==> config.mk <==
export PLATFORM = ihp-sg13g2
export DESIGN_NAME = abft_checksum_check
export DESIGN_NICKNAME = d
export VERILOG_FILES = /design/src/rtl/abft_checksum_check.sv
export SDC_FILE = /design/constraint.sdc
export NUM_CORES = 1
export LEC_CHECK = 0
export ABC_AREA = 1
export BUFFER_PORTS_ARGS = -buffer_cell sg13g2_buf_2
export CORE_AREA = 18 18 281 284
export DETAILED_ROUTE_END_ITERATION = 8
export DIE_AREA = 0 0 299 302
export GPL_TIMING_DRIVEN = 0
export PLACE_DENSITY = 0.87
export SYNTH_ARGS = -nofsm -noshare
export SYNTH_HDL_FRONTEND = slang
export SYNTH_SLANG_ARGS = --single-unit
==> constraint.sdc <==
create_clock -name clk -period 3.4 [get_ports clk]
set_input_delay 0.34 -clock clk [delete_from_list [all_inputs] [get_ports clk]]
set_output_delay 0.34 -clock clk [all_outputs]
set_load 0.05 [all_outputs]
==> src/rtl/abft_checksum_check.sv <==
`default_nettype none
// ============================================================================
// abft_checksum_check : aligns predicted checksums (FIFO) with accumulated
// tile checksums, flags per-stream mismatches, tracks fault/error status.
// Revision: 1.0
// ============================================================================
module abft_checksum_check #(
   parameter int zBits         = 28,
   parameter int fifoDepth     = 4,
   parameter int fifoAddrWidth = 2,
   parameter int errCntBits    = 16
) (
   input  logic                  clk,
   input  logic                  rst,
   input  logic                  acc_valid,
   input  logic [zBits-1:0]      w_acc,
   input  logic [zBits-1:0]      x_acc,
   input  logic [zBits-1:0]      y_acc,
   input  logic [zBits-1:0]      z_acc,
   input  logic                  exp_valid,
   output logic                  exp_ready,
   input  logic [zBits-1:0]      w_exp,
   input  logic [zBits-1:0]      x_exp,
   input  logic [zBits-1:0]      y_exp,
   input  logic [zBits-1:0]      z_exp,
   input  logic                  err_clear,
   output logic                  check_valid,
   output logic [3:0]            mismatch,
   output logic                  fault,
   output logic [errCntBits-1:0] err_count,
   output logic                  underrun,
   output logic                  overrun
);

   typedef enum logic [0:0] {
      ST_OK    = 1'b0,
      ST_FAULT = 1'b1
   } state_t;

   localparam logic [fifoAddrWidth:0] DEPTH = (fifoAddrWidth+1)'(fifoDepth);

   logic [zBits-1:0]         w_mem [fifoDepth];
   logic [zBits-1:0]         x_mem [fifoDepth];
   logic [zBits-1:0]         y_mem [fifoDepth];
   logic [zBits-1:0]         z_mem [fifoDepth];
   logic [fifoAddrWidth-1:0] wr_ptr;
   logic [fifoAddrWidth-1:0] rd_ptr;
   logic [fifoAddrWidth:0]   count;
   state_t                   state;

   logic       push;
   logic       pop;
   logic       fifo_empty;
   logic       any_mis;
   logic [3:0] cmp;

   assign exp_ready  = (count != DEPTH);
   assign fifo_empty = (count == '0);
   assign push       = exp_valid && exp_ready;
   // No bypass: a set pushed this cycle is not visible to a same-cycle pop.
   assign pop        = acc_valid && !fifo_empty;

   assign cmp = {z_acc != z_mem[rd_ptr],
                 y_acc != y_mem[rd_ptr],
                 x_acc != x_mem[rd_ptr],
                 w_acc != w_mem[rd_ptr]};
   assign any_mis = pop && (cmp != 4'b0000);

   assign fault = (state == ST_FAULT);

   // Storage needs no reset: occupancy and pointers define what is valid.
   always_ff @(posedge clk) begin
      if (push) begin
         w_mem[wr_ptr] <= w_exp;
         x_mem[wr_ptr] <= x_exp;
         y_mem[wr_ptr] <= y_exp;
         z_mem[wr_ptr] <= z_exp;
      end
   end

   always_ff @(posedge clk) begin
      if (!rst) begin
         wr_ptr <= '0;
         rd_ptr <= '0;
         count  <= '0;
      end else begin
         if (push) wr_ptr <= wr_ptr + 1'b1;
         if (pop)  rd_ptr <= rd_ptr + 1'b1;
         case ({push, pop})
            2'b10:   count <= count + 1'b1;
            2'b01:   count <= count - 1'b1;
            default: count <= count;
         endcase
      end
   end

   always_ff @(posedge clk) begin
      if (!rst) begin
         check_valid <= 1'b0;
         mismatch    <= 4'b0000;
      end else begin
         check_valid <= pop;
         mismatch    <= pop ? cmp : 4'b0000;
      end
   end

   // Status: a new event in the same cycle as err_clear takes priority.
   always_ff @(posedge clk) begin
      if (!rst) begin
         state     <= ST_OK;
         err_count <= '0;
         underrun  <= 1'b0;
         overrun   <= 1'b0;
      end else begin
         case (state)
            ST_OK:    if (any_mis) state <= ST_FAULT;
            ST_FAULT: if (!any_mis && err_clear) state <= ST_OK;
            default:  state <= ST_OK;
         endcase

         if (any_mis) begin
            if (err_clear)
               err_count <= {{(errCntBits-1){1'b0}}, 1'b1};
            else if (err_count != '1)
               err_count <= err_count + 1'b1;
         end else if (err_clear) begin
            err_count <= '0;
         end

         if (acc_valid && fifo_empty) underrun <= 1'b1;
         else if (err_clear)          underrun <= 1'b0;

         if (exp_valid && !exp_ready) overrun <= 1'b1;
         else if (err_clear)          overrun <= 1'b0;
      end
   end

endmodule
`default_nettype wire
==> impl_metrics.tcl, run 1 <==
set metrics [dict create \
    vias 24400 \
    finalClockSkew_ns 0.00724 \
    nWellTaps 0 \
    switching_power_mw 4.22 \
    clockRootBuffer "buf_8" \
    yosysSeqAreaShare_pct 53.8 \
    io_buffers 252 \
    num-nets-final 4164 \
    cts_setup_buffers 0 \
    area_growth_pct 24.7 \
    fin_tns_setup_ns 0 \
    p_total_mw 18.3 \
    drt-total-wl_um 131000 \
    via_per_inst 6.19 \
    min_period_ns 3.25 \
    grt_max_degree 17 \
    path_class "flop to flop" \
    final-max-slew-violation-count 0 \
    powerDensity_nw_per_um2 335 \
    cp.arrival_ns 3.52 \
    internal_power_mw 14.1 \
    drv_fanout 1 \
    fillCellCount 2881 \
    clk_pin_slew_ns 0.02 \
    cp.required_ns 3.67 \
    layout-drive-gt1-share_pct 11.5 \
    cts_hold_buf 0 \
    cts.sinks 481 \
    max_freq_ghz 0.308 \
    rows 70 \
    finalHoldViolCount 0 \
    dieHeight_um 302 \
    power.leakage_nw 1300 \
    power_frac_seq_pct 54.8 \
    status "finished, violations left" \
    critPathLaunchType "flop" \
    overflow 0 \
    cts_max_level 4 \
    post-route-period-util_pct 95.5 \
    drtIter0Drc 2622 \
    antenna_found_initial 0 \
    final_common_cell "nand2_1" \
    clockPowerShare_pct 28.7 \
    drc 0 \
    endpoint_kind "flop" \
    dr.pass1.iters 7 \
    violations "max-fanout violations" \
    grt.total_usage_pct 18.7 \
    num_io_pins 254 \
    dpl.hpwl_um 101000 \
    fp.dieArea_um2 90300 \
    start_util_pct 63.0 \
    syn_area_um2 43800 \
    hold_path_class "input pin to flop" \
    synth_cell_types 27 \
    die_x_um 299 \
    ctsLongestPathBuffers 3 \
    synthCells 2945 \
    final_cell_mix "nand2_1 (1,111), dfrbpq_1 (481), tiehi (481)" \
    slew_headroom_pct 80.9 \
    core_area_um2 69500 \
    cp_max_fo 8 \
    syn_avg_cell_area_um2 14.9 \
    yosys_warnings 1 \
    power_frac_comb_pct 16.5 \
    rsz0062_at_grt "false" \
    drv_cap 0 \
    insertion_delay_ns 0.40 \
    drt-wirelength-per-cell_um 33.3 \
    place_congestion 0.519 \
    cts-buffers-inserted 78 \
    setup_violations 0 \
    instances_no_fill 3938 \
    diodes 0 \
    cts_tree "built" \
    placed_cells_incl_taps 3855 \
    grt_pass1_vias 22600 \
    ys_ff_latch 481 \
    worst_slew_pin_slew_ns 0.478 \
    swShare_pct 23.1 \
    grt_pass1_wl_um 185000 \
    ir_drop_uv 8230 \
    min_from "rst" \
    antenna_left 0 \
]
[kinds of logic (layout without fill, tap and decap cells)]
kind of cell              Yosys count  in the layout  share of synthesized area [%]
buffers and inverters             379            892                           6.49
DFF                               481            481                           53.8
other                               1            481                         0.0166
and+or+nand+nor                  1465           1465                           25.6
xor gates and xnor gates           90             90                           2.98
AOI/OAI and AO/OA                 529            529                           11.1
[path summary, 6_finish.rpt]
kind	cells past startpoint	endpoint	slack, ns
setup reg to reg	24	err_count[14]$_SDFFE_PN0P_	0.15
setup / recovery	24	err_count[14]$_SDFFE_PN0P_	0.15
hold / removal	3	count[0]$_SDFFE_PN0P_	0.11
hold reg to reg	2	w_mem[2][10]$_DFFE_PP_	0.29
[metal layers]
layer / share of wire (%) / vias to the layer above / GRT usage, % / routed length, um
Metal1: - / 11300 / - / -
Metal2: 43 / 11100 / 44.3 / 56500
Metal3: 43 / 1885 / 28.8 / 56300
Metal4: 13 / 98 / 3.52 / 17400
Metal5: 0.73 / - / 0.156 / 960
[flip-flops by register name (all words and copies together) (netlist names), named ones only]
name and flops:
z_mem 112, rd_ptr 2, w_mem 112, check_valid 1, overrun 1, count 3
underrun 1, fault 1, mismatch 4, x_mem 112, y_mem 112, wr_ptr 2
err_count 16
[synthesized netlist by cell type]
| cell | count | area share [%] |
|---|---|---|
| a21oi_1 | 42 | 0.87 |
| a21oi_2 | 9 | 0.30 |
| a22oi_1 | 1 | 0.025 |
| and2_1 | 1 | 0.021 |
| buf_1 | 106 | 1.8 |
| buf_16 | 1 | 0.10 |
| buf_2 | 53 | 1.1 |
| buf_4 | 19 | 0.63 |
| buf_8 | 10 | 0.54 |
| dfrbpq_1 | 481 | 54 |
| inv_1 | 189 | 2.3 |
| inv_2 | 1 | 0.017 |
| nand2_1 | 1112 | 18 |
| nand2_2 | 2 | 0.050 |
| nand2b_1 | 23 | 0.48 |
| nand3_1 | 243 | 5.0 |
| nand3b_1 | 4 | 0.12 |
| nand4_1 | 4 | 0.099 |
| nor2_1 | 59 | 0.98 |
| nor2_2 | 1 | 0.025 |
| nor2b_1 | 8 | 0.17 |
| nor3_1 | 5 | 0.10 |
| nor3_2 | 3 | 0.11 |
| o21ai_1 | 477 | 9.9 |
| tiehi | 1 | 0.017 |
| xnor2_1 | 31 | 1.0 |
| xor2_1 | 59 | 2.0 |
[final cells by class]
type / count / area [um2] / share of cell area, %
Multi-Input combinational cell: 2084 / 17400 / 31.8
Clock buffer: 82 / 3700 / 6.77
Buffer: 189 / 1810 / 3.31
Clock inverter: 1 / 5.44 / 0.00997
Inverter: 190 / 1040 / 1.90
Tie cell: 481 / 3490 / 6.39
Timing Repair Buffer: 430 / 3630 / 6.65
Sequential cell: 481 / 23600 / 43.1
[repair_timing]
| action | CTS | global route |
|---|---|---|
| pin swaps | 0 | 1 |
| cloned | 0 | 0 |
| setup endpoints to repair | 9 | 9 |
| gates resized for setup | 9 | 15 |
[power groups by stage]
stage / Clock, mW / Sequential (mW) / Combinational [mW]
after global routing: 5.40 / 10.1 / 3.29
after detailed placement: 0 / 10.0 / 2.84
after global placement: 0 / 10.0 / 2.59
after CTS: 5.20 / 10.0 / 2.91
final: 5.25 / 10.0 / 3.02
after floorplan: 0 / 9.93 / 1.81
[through the flow]
| stage | hold WS (ns) | utilization, % | cell area, um2 | worst slack, ns |
|---|---|---|---|---|
| 6_report | 0.113 | 78.6 | 54600 | 0.152 |
| 5_1_grt | 0.0816 | 78.6 | 54600 | 0.00141 |
| 4_1_cts | 0.0707 | 78.5 | 54600 | 0.0636 |
| 3_5_place_dp | 0.281 | 73.2 | 50800 | -0.187 |
| 3_3_place_gp | 0.277 | 71.3 | 49600 | 0.827 |
| 2_1_floorplan | 0.266 | - | 47300 | 1.54 |
[worst max-delay path, stage by stage, from the launching register on]
cell and delay, ns:
dfrbpq_1 0.18, buf_8 0.08, buf_1 0.19, inv_1 0.11, buf_8 0.10, buf_8 0.07, buf_2 0.19, buf_4 0.18
buf_2 0.21, nand3_1 0.12, nand2_1 0.14, xor2_1 0.13, nand2_1 0.07, nor2_1 0.06, nand2_1 0.10, nor2_1 0.15
nand2_1 0.09, nor2_2 0.15, nand2_2 0.14, nand3_1 0.08, buf_8 0.10, buf_16 0.07, buf_1 0.17, nand3_1 0.16
a21oi_2 0.08
No activity file was read; power rests on OpenSTA's default activity.
==> inputs of run 2 (changes only) <==
- GPL_ROUTABILITY_DRIVEN: not set -> 0
- PLACE_DENSITY: 0.87 -> 0.88
==> run 2 against run 1 <==
Against the previous run:
- the run still ends with max-fanout violations unresolved
- via count is 0.33% higher
- clock skew hardly changed
- clock-buffer cell count stayed put
- global-route usage is 0.23 points higher
- clock power hardly changed
- hold slack better by 0.0095 ns
- total power is 0.15% higher
- sequential share of layout area hardly changed
- register-to-register slack better by 0.02 ns
- largest cell class unchanged
- highest routed layer unchanged
==> impl_metrics.tcl, run 2 (synthesis results as in run 1) <==
set metrics [dict create \
    vias 24500 \
    clk_pin_slew_ns 0.02 \
    path_class "flop to flop" \
    wl_metal3_um 56200 \
    drc 0 \
    antenna_left 0 \
    design_area_um2 54600 \
    crit_chain "buf_4 -> inv_2 -> buf_4 -> buf_1 -> buf_2 -> buf_1 -> nand2_1 -> nand3_1 -> nand2_1 -> xor2_1 -> nand2_1 -> nor2_1 -> nand2_1 -> nor2_1 -> nand2_1 -> nor2_1 -> nand2_2 -> nand3_1 -> buf_8 -> buf_16 -> buf_1 -> nand3_1 -> a21oi_2" \
    powerDensity_nw_per_um2 336 \
    min_period_ns 3.23 \
    critPathCapture "err_count[9]$_SDFFE_PN0P_" \
    post-route-period-util_pct 94.9 \
    cts_tree "built" \
    drt-total-wl_um 133000 \
    critPathLaunchType "flop" \
    cp_max_fo 8 \
    insertion_delay_ns 0.41 \
    cts.sinks 481 \
    grt_pass1_wl_um 187000 \
    worst_path_max_delay_cell "buf_1" \
    ctsLongestPathBuffers 3 \
    num_io_pins 254 \
    area_growth_pct 24.7 \
    critPathMaxStageDelay_ns 0.38 \
    num-nets-final 4164 \
    cp.arrival_ns 3.50 \
    endpoint_kind "flop" \
    final_cell_mix "nand2_1 (1,110), dfrbpq_1 (481), tiehi (481)" \
    drt-metal2-wl_um 55100 \
    layout-drive-gt1-share_pct 11.5 \
    worst_slew_pin_slew_ns 0.444 \
    cts-buffers-inserted 78 \
    r2r-end "err_count[9]$_SDFFE_PN0P_" \
    drt-wirelength-per-cell_um 33.7 \
    overflow 0 \
    cts_setup_buffers 0 \
    die_x_um 299 \
    fp.dieArea_um2 90300 \
    rows 70 \
    grt_pass1_vias 22700 \
    clockRootBuffer "buf_8" \
    hold_path_class "input pin to flop" \
    diodes 0 \
    io_buffers 252 \
    utilization_pct 78.6 \
    drtIter0Drc 2683 \
    r2r_slack_ns 0.17 \
    final_common_cell "nand2_1" \
    final-max-slew-violation-count 0 \
    core_area_um2 69500 \
    fillCellCount 2874 \
    via_per_inst 6.21 \
    cp.required_ns 3.68 \
    drv_fanout 1 \
    finalClockSkew_ns 0.00697 \
    ir_drop_uv 16900 \
    drv_cap 0 \
    worst-path-stages 23 \
    setup_violations 0 \
    dieHeight_um 302 \
    reg2regPathDepth 23 \
    grt_max_degree 17 \
    dr.pass1.iters 5 \
    dpl.hpwl_um 101000 \
    path_buf_inv 9 \
    status "finished, violations left" \
    cp_top_family "buffers and inverters" \
    placed_cell_area_um2 50800 \
    critPathMostFrequentCell "nand2_1" \
    finalHoldViolCount 0 \
    antenna_found_initial 0 \
    max_freq_ghz 0.310 \
    grt.total_usage_pct 18.9 \
    power.leakage_nw 1300 \
    wl_metal4_um 20300 \
    nWellTaps 0 \
    cts_max_level 4 \
    violations "max-fanout violations" \
    slew_headroom_pct 82.3 \
    start_util_pct 63.0 \
]
[run 2: metrics by stage]
step	setup WS, ns	hold slack (ns)	std cells	setup TNS, ns	total power, mW
2_1_floorplan	1.54	0.266	3425	0	11.7
3_3_place_gp	0.811	0.277	3677	0	12.6
3_5_place_dp	-0.130	0.281	3855	-0.996	12.9
4_1_cts	0.0175	0.0718	3938	0	18.1
5_1_grt	-0.00533	0.0867	3938	-0.00694	18.8
6_report	0.175	0.123	3938	0	18.3
[run 2: worst register-to-register path, delay by kind of cell, from the launching register on]
| kind | cells | stage delay, ns |
|---|---|---|
| flip-flops | 1 | 0.23 |
| AND/OR/NAND/NOR | 12 | 1.23 |
| buffers and inverters | 9 | 1.40 |
| XOR/XNOR | 1 | 0.16 |
| AO/OA/AOI/OAI | 1 | 0.08 |
[run 2: cell type report]
cell class / count / area (um2) / area share [%]
multi-input combinational: 2084 / 17400 / 31.8
clock buffer: 82 / 3700 / 6.77
tie: 481 / 3490 / 6.39
inverter: 190 / 1040 / 1.90
timing repair buffer: 430 / 3620 / 6.62
clock inverter: 1 / 5.44 / 0.00997
buffer: 189 / 1810 / 3.31
sequential: 481 / 23600 / 43.2
[run 2: report_power, final]
| group | switching, mW | internal [mW] | total, mW |
|---|---|---|---|
| logic | 1.97 | 1.06 | 3.03 |
| clock network | 1.78 | 3.48 | 5.26 |
| registers | 0.506 | 9.54 | 10.0 |
| total | 4.25 | 14.1 | 18.3 |
[run 2: worst min-delay path by stage]
stage,startpoint,endpoint,slack [ns],cells past startpoint
floorplan,x_mem[3][16]$_DFFE_PP_,x_mem[3][16]$_DFFE_PP_,0.27,2
finish,rst,count[0]$_SDFFE_PN0P_,0.12,3
CTS,rst,count[0]$_SDFFE_PN0P_,0.07,3
global route,rst,count[0]$_SDFFE_PN0P_,0.09,3
global placement,x_mem[1][25]$_DFFE_PP_,x_mem[1][25]$_DFFE_PP_,0.28,2
detailed placement,x_mem[2][11]$_DFFE_PP_,x_mem[2][11]$_DFFE_PP_,0.28,2
[run 2: routing by layer]
layer	global-route usage, %	up-vias	share of wire, %
Metal1	-	11300	-
Metal2	43.3	10900	41
Metal3	28.9	2097	42
Metal4	5.20	115	15
Metal5	0.243	-	0.92
[run 2: timing repair]
action	4_1_cts	5_1_grt
setup endpoints to repair	9	11
gates resized for setup	8	12
hold buffers	0	0
pin swaps	0	0
